$ cat src/rtl/ifu_prefetch.sv
`default_nettype none
// =============================================================================
// Module   : ifu_prefetch
// Brief    : RV32IC fetch unit with a word prefetch queue that reassembles
//            16/32-bit instructions at any halfword alignment.
// Revision : 1.0 - initial release
// =============================================================================
module ifu_prefetch #(
  parameter int            AW       = 32,
  parameter int            DEPTH    = 4,
  parameter logic [AW-1:0] RESET_PC = '0
) (
  input  logic          clk,
  input  logic          rst,
  input  logic          start,
  input  logic          jump,
  input  logic [AW-1:0] jump_op1,
  input  logic [AW-1:0] jump_op2,
  output logic          mem_cs,
  output logic [AW-1:0] mem_addr,
  input  logic [31:0]   mem_rdata,
  output logic          insr_valid,
  input  logic          insr_ready,
  output logic [31:0]   insr,
  output logic [AW-1:0] insr_pc,
  output logic          insr_is16
);

  localparam int            PW      = $clog2(DEPTH);
  localparam int            CW      = PW + 1;
  localparam logic [CW-1:0] c_depth = CW'(DEPTH);

  typedef enum logic [0:0] {
    S_IDLE = 1'b0,
    S_RUN  = 1'b1
  } state_t;

  state_t        r_state;
  logic [AW-3:0] r_faddr;
  logic [31:0]   r_q [DEPTH];
  logic [PW-1:0] r_head;
  logic [PW-1:0] r_tail;
  logic [CW-1:0] r_count;
  logic          r_off;
  logic          r_resp;   // read issued last cycle returns now and is wanted
  logic [AW-1:0] r_pc;

  logic          w_run;
  logic          w_issue;
  logic          w_is16;
  logic          w_need2;
  logic          w_valid;
  logic          w_hs;
  logic          w_pop;
  logic          w_jmp;
  logic [PW-1:0] w_head1;
  logic [31:0]   w_word0;
  logic [31:0]   w_word1;
  logic [15:0]   w_hw;
  logic [31:0]   w_insr;
  logic [AW-1:0] w_sum;
  logic [AW-1:0] w_target;

  assign w_run    = (r_state == S_RUN);
  // Credit counts the returning word so the queue can never overflow.
  assign w_issue  = w_run && ((r_count + CW'(r_resp)) < c_depth);
  assign w_jmp    = w_run && jump;

  assign w_head1  = r_head + PW'(1);
  assign w_word0  = r_q[r_head];
  assign w_word1  = r_q[w_head1];
  assign w_hw     = r_off ? w_word0[31:16] : w_word0[15:0];
  assign w_is16   = (w_hw[1:0] != 2'b11);
  assign w_need2  = !w_is16 && r_off;
  assign w_valid  = w_run && (w_need2 ? (r_count >= CW'(2)) : (r_count != '0));
  assign w_hs     = w_valid && insr_ready;
  // A 16-bit instruction in the low half leaves the word for its neighbour.
  assign w_pop    = w_hs && !(w_is16 && !r_off);

  assign w_sum    = jump_op1 + jump_op2;
  assign w_target = w_sum & ~AW'(1);

  always_comb begin
    w_insr = '0;
    if (w_valid) begin
      if (w_is16)
        w_insr = {16'h0000, w_hw};
      else if (r_off)
        w_insr = {w_word1[15:0], w_word0[31:16]};
      else
        w_insr = w_word0;
    end
  end

  always_ff @(posedge clk) begin
    if (rst) begin
      r_state <= S_IDLE;
      r_faddr <= RESET_PC[AW-1:2];
      r_head  <= '0;
      r_tail  <= '0;
      r_count <= '0;
      r_off   <= RESET_PC[1];
      r_resp  <= 1'b0;
      r_pc    <= RESET_PC;
    end else begin
      if (r_state == S_IDLE && start)
        r_state <= S_RUN;

      r_resp <= w_issue;
      if (w_issue)
        r_faddr <= r_faddr + (AW-2)'(1);

      if (w_jmp) begin
        // Flush; the read issued this cycle returns next cycle and is ignored.
        r_faddr <= w_target[AW-1:2];
        r_off   <= w_target[1];
        r_pc    <= w_target;
        r_head  <= '0;
        r_tail  <= '0;
        r_count <= '0;
        r_resp  <= 1'b0;
      end else begin
        if (r_resp) begin
          r_q[r_tail] <= mem_rdata;
          r_tail      <= r_tail + PW'(1);
        end
        if (w_hs) begin
          r_pc <= r_pc + (w_is16 ? AW'(2) : AW'(4));
          if (w_is16)
            r_off <= ~r_off;
        end
        if (w_pop)
          r_head <= w_head1;
        r_count <= r_count + CW'(r_resp) - CW'(w_pop);
      end
    end
  end

  assign mem_cs     = w_issue;
  assign mem_addr   = {2'b00, r_faddr};
  assign insr_valid = w_valid;
  assign insr       = w_insr;
  assign insr_pc    = r_pc;
  assign insr_is16  = w_valid && w_is16;

endmodule
`default_nettype wire

$ cat config.mk
export PLATFORM = asap7
export DESIGN_NAME = ifu_prefetch
export DESIGN_NICKNAME = d
export VERILOG_FILES = /design/src/rtl/ifu_prefetch.sv
export SDC_FILE = /design/constraint.sdc
export NUM_CORES = 1
export LEC_CHECK = 0
export ABC_CLOCK_PERIOD_IN_PS = 525
export BUFFER_PORTS_ARGS = -buffer_cell BUFx3_ASAP7_75t_R
export CAP_MARGIN = 40
export CORE_UTILIZATION = 35
export CORNER = BC
export CTS_CLUSTER_SIZE = 14
export DETAILED_ROUTE_END_ITERATION = 6
export PLACE_DENSITY = 0.66
export SYNTH_ARGS = -nofsm -noshare
export SYNTH_HDL_FRONTEND = slang
export SYNTH_SLANG_ARGS = --single-unit
$ cat constraint.sdc
# times in ps, capacitances in fF
create_clock -name clk -period 525 [get_ports clk]
set_input_delay 105 -clock clk [delete_from_list [all_inputs] [get_ports clk]]
set_output_delay 105 -clock clk [all_outputs]
set_load 10 [all_outputs]
# == After elaboration in Yosys (flattened, before gate mapping) ==
# Memories as Yosys holds them, arrays and structs flattened. A register that Yosys moved wholly into a read port is not among the register bits.
# Index checks and enable logic that the tools add are counted.
# W data, S select, Z words.
# op_classes
n_addsub,7
magnitude_cmp,2
eq_ne,1
mux,19
n_bitwise,2
n_reduce_logical,18
# op_table
op,count
$mux W32,5
$mux W30,2
$add A32 B3 Y32,1
$add A32 B32 Y32,1
$add A30 B1 Y30 const B,1
$mux W16,1
$logic_and A1 B1 Y1,9
$mux W1,8
$reduce_bool A2 Y1,3
$add A2 B1 Y2 const B,2
$mux W2,2
$add A3 B1 Y3,1
$ge A3 B2 Y1 const B,1
$logic_not A1 Y1,3
$lt A3 B3 Y1 const B,1
$mux W3,1
$reduce_bool A3 Y1,1
$sub A3 B1 Y3,1
$ne A2 B2 Y1 const B,1
$not A1 Y1,2
$reduce_and A2 Y1,1
$reduce_or A2 Y1,1
# totals
register_bits,72
mem_bits_rw,128
output_inout_bits,99
mem_count,1
# mem_list
memory,depth,width,rd,rd_clocked_by_memory_dff,write_ports,line_no,text
r_q,4,32,2,1,1,40,logic [31:0] r_q [DEPTH];

# == Depth between registers and ports, before layout ==
# Gate-level depths: netlist (run 1).
# logic_depth
depth_word,10
ltp_mapped,12
depth_no_buf,11

# == Least setup slack after synthesis (run 1) ==
# OpenSTA, ideal clock, no wires.
# synth_path
kind,register -> output
from,register with a tool-made name
to,output port insr[17]
arrival_ps,299.7
required_time_ps,420.0
path_slack_ps,120.3
path_stages_with_launch,12
path_buffers,3
cell_sequence,DFFHQNx1 BUFx3 INVx1 AO211x2 AOI221x1 OA211x2 NOR2x1 OA211x2 BUFx2 AND2x2 BUFx2 OA211x2
# synth_lines
element,line_no,text
end: declaration,24,"output logic [31:0] insr,"

==> reports/qor.txt, run 1 <==
======================================================================================
CTS H-tree depth                                                                     1
Actual transition at the worst max-transition pin                               193 ps
CP Max Fanout                                                                       19
Pre-antenna DRT Iters                                                                4
Initial Utilization                                                              35.2%
Minimum clock period after layout                                               492 ps
Insertion delay to the later sink of the worst-skew pair                         65 ps
Post-synthesis adder-cell area fraction                                          2.33%
Share of synthesized area occupied by flip-flops and latches                     30.1%
Total global-route track usage                                                   8.73%
Unrepaired setup endpoints after global routing                                     no
Relative slew margins                                                            39.8%
DRT iter0 DRCs                                                                     314
Number of cells on the worst reg-to-reg path                                        10
Slowest stage delay, CP                                                          67 ps
Cell type of the slowest stage on the worst timing path                   DFFHQNx2_ASAP7_75t_R
Half-perimeter wire length of the detailed placement result                    3520 um
Cell at the root of the clock tree                                        BUFx8_ASAP7_75t_R
Remaining global-route overflow                                                      0
Crit. End Element                                                         primary output
Warnings from Yosys                                                                  1
Total standard cell area after synthesis                                       195 um2
FFs w/ async S/R, synth                                                             0%
FF-to-FF setup slack                                                            131 ps
Total power per unit cell area                                             8480 nW/um2
Instance count after placement with tap cells included                           1,901
Number of maximum-capacitance constraint violations                                  0
Post-layout net count                                                            1,849
Combinational family with the most area after synthesis                   compound AO/OA/AOI/OAI gates
Final Hold Fails                                                                     0
Period utilisation layout                                                        93.8%
Max layer used                                                                      M5
Die Area                                                                       655 um2
Worst Hold Launch                                                           r_faddr[7]
Per-instance average area after synthesis                                    0.121 um2
Most common flop cell mapped by yosys                                     DFFHQNx1_ASAP7_75t_R
Number of buffers inserted by post-CTS setup repair                                  0
Top cell by count, worst path                                             OA211x2_ASAP7_75t_R
# clock sinks                                                                      201
Number of register bits inferred by synthesis                                      201
Number of buffers created by CTS                                                    18
Number of remaining DRC errors                                                       0
CP Buf/Inv Count                                                                     2
Worst-case clock skew                                                          5.67 ps
Post-layout util                                                                 39.4%
Post-synthesis compound-gate area fraction                                       29.1%
Peak ir drop on the vdd network                                                3.44 mV
Total Neg Setup Slack                                                             0 ps
Gate count after technology mapping                                              1,615
Type of the most critical hold path                                         reg -> reg
Total number of vias                                                            15,100
Fill cell total of the finished layout                                           2,667
Leakage power of the design                                                     149 nW
Hold Crit Endpoint                                                          r_faddr[7]
TritonCTS clock tree                                                              done
Routed WL                                                                      4880 um
Setup violators final                                                                0
Via density                                                                       7.84
Final WS setup                                                                 32.7 ps
M3 WL post-DR                                                                  2360 um
Final ANT Viol Nets                                                                  0
Setup WS pre-CTS                                                               81.4 ps
Layout cell share with drive strength beyond 1                                   36.0%
Data arrival time of the worst path                                             387 ps
Wire length on M2                                                              1890 um
Kind of cell with the highest combined delay on the critical path         compound AO/OA/AOI/OAI gates
Diode count                                                                          0
Wire length of the first global-routing pass                                   7370 um
M4 wire len                                                                     449 um
Syn-to-layout area delta                                                         11.8%
Register area                                                                 58.6 um2
Input/output buffers                                                               196
Core Box Area                                                                  553 um2
Maximum number of pins on one net before global-route repair                        75
Final non-filler cell total                                                      1,922
Critical path start-end classification                                      reg -> out
Simple logic cell fraction of the synthesized area                               25.2%
Status                                                                    finished, final reports clean
Worst Path Required                                                             420 ps
Area of the multi-input gates                                                  123 um2
Xor/xnor share of the synthesized area                                           6.19%
Routed length per placed instance                                              2.54 um
CP cell instances                                                         INVx2, AO211x2, AOI221x1, OA211x2, NOR2x1, OA211x2, AND2x2, OA211x2, BUFx3
Startpoint type of the worst setup path                                       register
Count of boundary I/O pins                                                         200
Cells on Worst Hold Path                                                             1
RR Endpoint                                                                insr_pc[27]
Via count of the first global-routing pass                                      13,800
Weighted congestion reported at the end of routability-driven placement          0.591
Fmax                                                                          2030 MHz
CTS clk-pin slew, worst paths                                                    12 ps
Horizontal extent of the die                                                   25.6 um
Die span in y                                                                  25.6 um
Standard-cell rows                                                                  87
Number of distinct standard cells referenced by the synthesized netlist             41
Final Max Tran Viols                                                                 0
Number of buffers on the longest clock path                                          3
======================================================================================
routing by layer:
metal / global-route usage (%) / up-vias
M7: 0 / -
M6: 0 / 0
M5: 1.95 / 0
M4: 1.75 / 120
M3: 18.0 / 867
M2: 20.6 / 8233
M1: - / 5851
flip-flops by register name, summed over array words and instances (netlist names), named ones only:
name     flops
r_count      3
r_head       2
r_tail       2
r_resp       1
r_q        128
r_faddr     30
r_off        1
insr_pc     31
r_state      1
cell usage in the layout (no fill, tap or decap), types with 3 or more instances in the layout:
cell / count
BUFx16f_ASAP7_75t_R: 16
AO211x2_ASAP7_75t_R: 11
AND4x1_ASAP7_75t_R: 9
OR5x1_ASAP7_75t_R: 4
NAND2x1_ASAP7_75t_R: 94
AND3x1_ASAP7_75t_R: 31
TIELOx1_ASAP7_75t_R: 3
OR2x2_ASAP7_75t_R: 34
OR4x1_ASAP7_75t_R: 28
DFFHQNx1_ASAP7_75t_R: 200
OA211x2_ASAP7_75t_R: 101
AO21x1_ASAP7_75t_R: 231
OAI21x1_ASAP7_75t_R: 39
BUFx8_ASAP7_75t_R: 3
AOI21x1_ASAP7_75t_R: 21
AO221x1_ASAP7_75t_R: 18
AO32x1_ASAP7_75t_R: 8
BUFx3_ASAP7_75t_R: 205
XOR2x2_ASAP7_75t_R: 41
AOI211x1_ASAP7_75t_R: 13
XNOR2x2_ASAP7_75t_R: 32
AOI221x1_ASAP7_75t_R: 15
AND2x2_ASAP7_75t_R: 105
INVx1_ASAP7_75t_R: 146
AO22x1_ASAP7_75t_R: 18
BUFx6f_ASAP7_75t_R: 5
AND5x1_ASAP7_75t_R: 4
NAND3x1_ASAP7_75t_R: 5
NOR2x1_ASAP7_75t_R: 146
OR3x1_ASAP7_75t_R: 79
OA21x2_ASAP7_75t_R: 26
MAJx2_ASAP7_75t_R: 33
worst max path at each step:
stage	startpoint	endpoint	cells past startpoint
3_5_place_dp	register	insr[17]	9
6_report	register	insr[23]	9
5_1_grt	register	insr[23]	9
3_3_place_gp	register	insr[17]	9
4_1_cts	register	insr[17]	9
2_1_floorplan	register	insr[17]	11
power breakdown:
part / internal [mW] / switching, mW / total (mW)
Clock: 0.294 / 0.232 / 0.527
Sequential: 0.694 / 0.0677 / 0.762
Combinational: 0.287 / 0.273 / 0.560
Total: 1.28 / 0.573 / 1.85
metrics by stage:
| stage | instance area [um2] | total power [mW] | hold slack [ps] |
|---|---|---|---|
| 5_1_grt | 218 | 1.90 | 45.3 |
| 3_3_place_gp | 211 | 1.33 | 43.3 |
| 6_report | 218 | 1.85 | 44.8 |
| 3_5_place_dp | 212 | 1.34 | 44.4 |
| 4_1_cts | 218 | 1.86 | 44.7 |
| 2_1_floorplan | 195 | 1.23 | 41.1 |
cells in the mapped netlist, types with 13 or more instances:
cell | instances | area share (%)
NOR2x1_ASAP7_75t_R | 146 | 6.6
OR3x1_ASAP7_75t_R | 79 | 3.5
AND2x2_ASAP7_75t_R | 105 | 4.7
OA21x2_ASAP7_75t_R | 26 | 1.4
OA211x2_ASAP7_75t_R | 101 | 6.0
AND3x1_ASAP7_75t_R | 33 | 1.5
AO21x1_ASAP7_75t_R | 231 | 10
AOI221x1_ASAP7_75t_R | 15 | 1.6
AOI211x1_ASAP7_75t_R | 13 | 1.2
MAJx2_ASAP7_75t_R | 33 | 2.2
OR2x2_ASAP7_75t_R | 34 | 1.5
OR4x1_ASAP7_75t_R | 28 | 1.5
AOI21x1_ASAP7_75t_R | 21 | 1.3
XOR2x2_ASAP7_75t_R | 41 | 3.4
AO22x1_ASAP7_75t_R | 18 | 1.2
DFFHQNx1_ASAP7_75t_R | 201 | 30
INVx1_ASAP7_75t_R | 148 | 3.3
BUFx2_ASAP7_75t_R | 100 | 3.7
AO221x1_ASAP7_75t_R | 18 | 1.3
NAND2x1_ASAP7_75t_R | 95 | 4.3
XNOR2x2_ASAP7_75t_R | 32 | 2.6
OAI21x1_ASAP7_75t_R | 39 | 2.3
cells by family after synthesis:
| logic type | count (synthesis) |
|---|---|
| AO/OA/AOI/OAI | 508 |
| XOR/XNOR | 75 |
| adder cells (fa/ha/maj) | 34 |
| buffers and inverters | 249 |
| flip-flops | 201 |
| other | 1 |
| AND/OR/NAND/NOR | 547 |
worst register-to-register path, delay by kind of cell, from the launching register on:
family,cells,stage delay [ps]
XOR/XNOR,1,22
buffers and inverters,1,44
AO/OA/AOI/OAI,3,70
AND/OR/NAND/NOR,5,190
flip-flops,1,68
final cells by class:
cell class	instances	share of cell area [%]
clock inverter	2	0.334
multi-input combinational	1164	56.2
sequential	201	26.9
clock buffer	19	2.48
inverter	148	2.98
tap	174	2.33
tie	3	0.0602
timing repair buffer	211	8.71
what timing repair did:
action                                  4_1_cts  5_1_grt
endpoints found under the setup margin        0       15
hold buffers                                  0        0
gates resized for setup                       0        2
endpoints found under the hold margin         0        0
Note: power is estimated with default switching activity, not from simulation.
==> run 2, diff against run 1 <==
--- a/config.mk
+++ b/config.mk
@@ -5,6 +5,7 @@
 export SDC_FILE = /design/constraint.sdc
 export NUM_CORES = 1
 export LEC_CHECK = 0
+export ABC_AREA = 1
 export ABC_CLOCK_PERIOD_IN_PS = 525
 export BUFFER_PORTS_ARGS = -buffer_cell BUFx3_ASAP7_75t_R
 export CAP_MARGIN = 40
@@ -12,7 +13,7 @@
 export CORNER = BC
 export CTS_CLUSTER_SIZE = 14
 export DETAILED_ROUTE_END_ITERATION = 6
-export PLACE_DENSITY = 0.66
+export PLACE_DENSITY = 0.65
 export SYNTH_ARGS = -nofsm -noshare
 export SYNTH_HDL_FRONTEND = slang
 export SYNTH_SLANG_ARGS = --single-unit
==> reports/qor.txt, run 2 <==
======================================================================================
Number of buffers inserted by post-CTS setup repair                                  0
Kind of cell with the highest combined delay on the critical path         simple AND/OR/NAND/NOR gates
Final ANT Viol Nets                                                                  0
Number of buffers created by CTS                                                    18
FFs w/ async S/R, synth                                                             0%
Post-layout util                                                                 39.5%
Wire length of the first global-routing pass                                   7850 um
Number of buffers on the longest clock path                                          3
Top post-synthesis cells by area                                          DFFHQNx1_ASAP7_75t_R (28%), AO21x1_ASAP7_75t_R (13%), NOR2x1_ASAP7_75t_R (10%), AOI21x1_ASAP7_75t_R (7.1%), NAND2x1_ASAP7_75t_R (7.0%)
Insertion delay to the later sink of the worst-skew pair                         69 ps
Switching power                                                               0.599 mW
Instance count after placement with tap cells included                           2,237
Number of register bits inferred by synthesis                                      201
Cell with the most instances after synthesis                              AO21x1_ASAP7_75t_R
Minimum clock period after layout                                               490 ps
Final Hold Fails                                                                     0
Top cell by count, worst path                                             NOR2x2_ASAP7_75t_R
Share of Yosys cell area claimed by the top area cell type                       27.6%
Input/output buffers                                                               196
Final design area excluding fillers                                            236 um2
Cell type of the slowest stage on the worst timing path                   DFFHQNx2_ASAP7_75t_R
Most common library cells after synthesis                                 AO21x1_ASAP7_75t_R (322), INVx1_ASAP7_75t_R (304), NOR2x1_ASAP7_75t_R (249)
Actual transition at the worst max-transition pin                               207 ps
Fmax                                                                          2040 MHz
CP cell instances                                                         BUFx6f, AND2x2, NOR2x1, INVx1, NAND2x1, NAND2x2, NOR2x2, AOI21x1, OAI21x1, NOR2x2, OA211x2, BUFx3
Leading area contributor after synthesis                                  DFFHQNx1_ASAP7_75t_R
Leakage power of the design                                                     153 nW
Part of the power in registers                                                   39.0%
Most frequent standard cell in the layout excluding fill and tap cells    AO21x1_ASAP7_75t_R
Weighted congestion reported at the end of routability-driven placement          0.575
Gate count after technology mapping                                              1,939
Worst Path Required                                                             420 ps
Most common flop cell mapped by yosys                                     DFFHQNx1_ASAP7_75t_R
Unrepaired setup endpoints after global routing                                     no
Standard cell area after detailed placement                                    229 um2
Status                                                                    finished, final reports clean
Startpoint type of the worst setup path                                       register
Cell at the root of the clock tree                                        BUFx8_ASAP7_75t_R
Largest register by flop count                                                     r_q
Worst slack on hold paths                                                      44.3 ps
CTS clk-pin slew, worst paths                                                    10 ps
Warnings from Yosys                                                                  1
Sw frac                                                                          32.8%
Routed WL                                                                      5120 um
Total standard cell area after synthesis                                       213 um2
DRT iter0 DRCs                                                                     387
Maximum number of pins on one net before global-route repair                        74
Post-layout net count                                                            2,179
Die Area                                                                       710 um2
Peak ir drop on the vdd network                                                3.24 mV
Count of boundary I/O pins                                                         200
Initial Utilization                                                              35.6%
Final Max Tran Viols                                                                 0
Per-instance average area after synthesis                                    0.110 um2
Remaining global-route overflow                                                      0
# clock sinks                                                                      201
TritonCTS clock tree                                                              done
Core Box Area                                                                  597 um2
Layout cell share with drive strength beyond 1                                   26.4%
Final non-filler cell total                                                      2,259
Slowest stage delay, CP                                                          45 ps
Total Neg Setup Slack                                                             0 ps
Routed length per placed instance                                              2.27 um
Pre-antenna DRT Iters                                                                4
Total power per unit cell area                                             7730 nW/um2
Standard-cell rows                                                                  90
Total number of vias                                                            16,300
Worst-case clock skew                                                          8.33 ps
Via density                                                                       7.20
Total global-route track usage                                                   8.55%
Total power draw                                                               1.82 mW
Number of remaining DRC errors                                                       0
Crit. End Element                                                         primary output
Die span in y                                                                  26.6 um
Setup WS pre-CTS                                                               91.6 ps
Share of synthesized area occupied by flip-flops and latches                     27.6%
Period utilisation layout                                                        93.4%
Number of maximum-capacitance constraint violations                                  0
Number of distinct standard cells referenced by the synthesized netlist             36
Cell internal power dissipation                                                1.22 mW
Diode count                                                                          0
Clock network power share                                                        29.6%
Number of flip-flops in the largest register                                       128
Logic gate share of total power                                                  31.4%
Commonest cells after routing, fill and taps aside                        AO21x1_ASAP7_75t_R (322), INVx1_ASAP7_75t_R (302), NOR2x1_ASAP7_75t_R (247)
CTS H-tree depth                                                                     1
Type of the most critical hold path                                         reg -> reg
Setup violators final                                                                0
Half-perimeter wire length of the detailed placement result                    3880 um
CP Max Fanout                                                                       73
Data arrival time of the worst path                                             385 ps
Via count of the first global-routing pass                                      15,200
Critical path start-end classification                                      reg -> out
Horizontal extent of the die                                                   26.6 um
Final WS setup                                                                 34.8 ps
CP Buf/Inv Count                                                                     3
Relative slew margins                                                            35.2%
Syn-to-layout area delta                                                         10.9%
======================================================================================
[run 2: cell type report]
cell class                      instances  area, um2
Clock buffer                           20       5.48
Clock inverter                          2      0.875
Fill cell                            2984        361
Inverter                              306       13.5
Multi-Input combinational cell       1333        133
Sequential cell                       201       58.6
Tap cell                              180       5.25
Tie cell                                3      0.131
Timing Repair Buffer                  214       19.1
[run 2: routing by layer]
metal / up-vias / track usage (%) / part of all wire [%] / wire, um
M3: 843 / 18.3 / 50 / 2560
M5: 0 / 1.55 / 2.8 / 141
M7: - / 0 / 0 / 0
M2: 8761 / 18.8 / 37 / 1870
M1: 6532 / - / - / -
M4: 138 / 2.70 / 11 / 542
M6: 0 / 0 / 0 / 0
[run 2: power by group through the flow]
stage	Sequential (mW)	Clock, mW	Combinational, mW
floorplan	0.723	0	0.477
global placement	0.727	0	0.568
detailed placement	0.728	0	0.571
CTS	0.712	0.546	0.573
global route	0.714	0.565	0.597
finish	0.711	0.540	0.572
[run 2: logic make-up after synthesis]
family          after synthesis  share of synthesized area [%]
simple gates                594                           25.3
buf+inv                     404                           10.0
compound gates              681                           32.8
xor+xnor                     54                           4.07
other cells                   1                         0.0206
flops                       201                           27.6
fa+ha+maj                     4                          0.281
[run 2: final timing paths]
| path | end | slack (ps) | cells past startpoint | startpoint |
|---|---|---|---|---|
| worst max-delay path | insr[26] | 35 | 12 | register |
| worst min-delay path | r_faddr[12] | 44 | 1 | r_faddr[12] |
| worst max register to register | insr_pc[31] | 111 | 13 | register |
| worst min register to register | r_faddr[12] | 44 | 1 | r_faddr[12] |
[run 2: repair_timing]
item	in CTS	in global routing
hold buffers	0	0
setup endpoints to repair	0	15
resized for setup	0	1
endpoints found under the hold margin	0	0
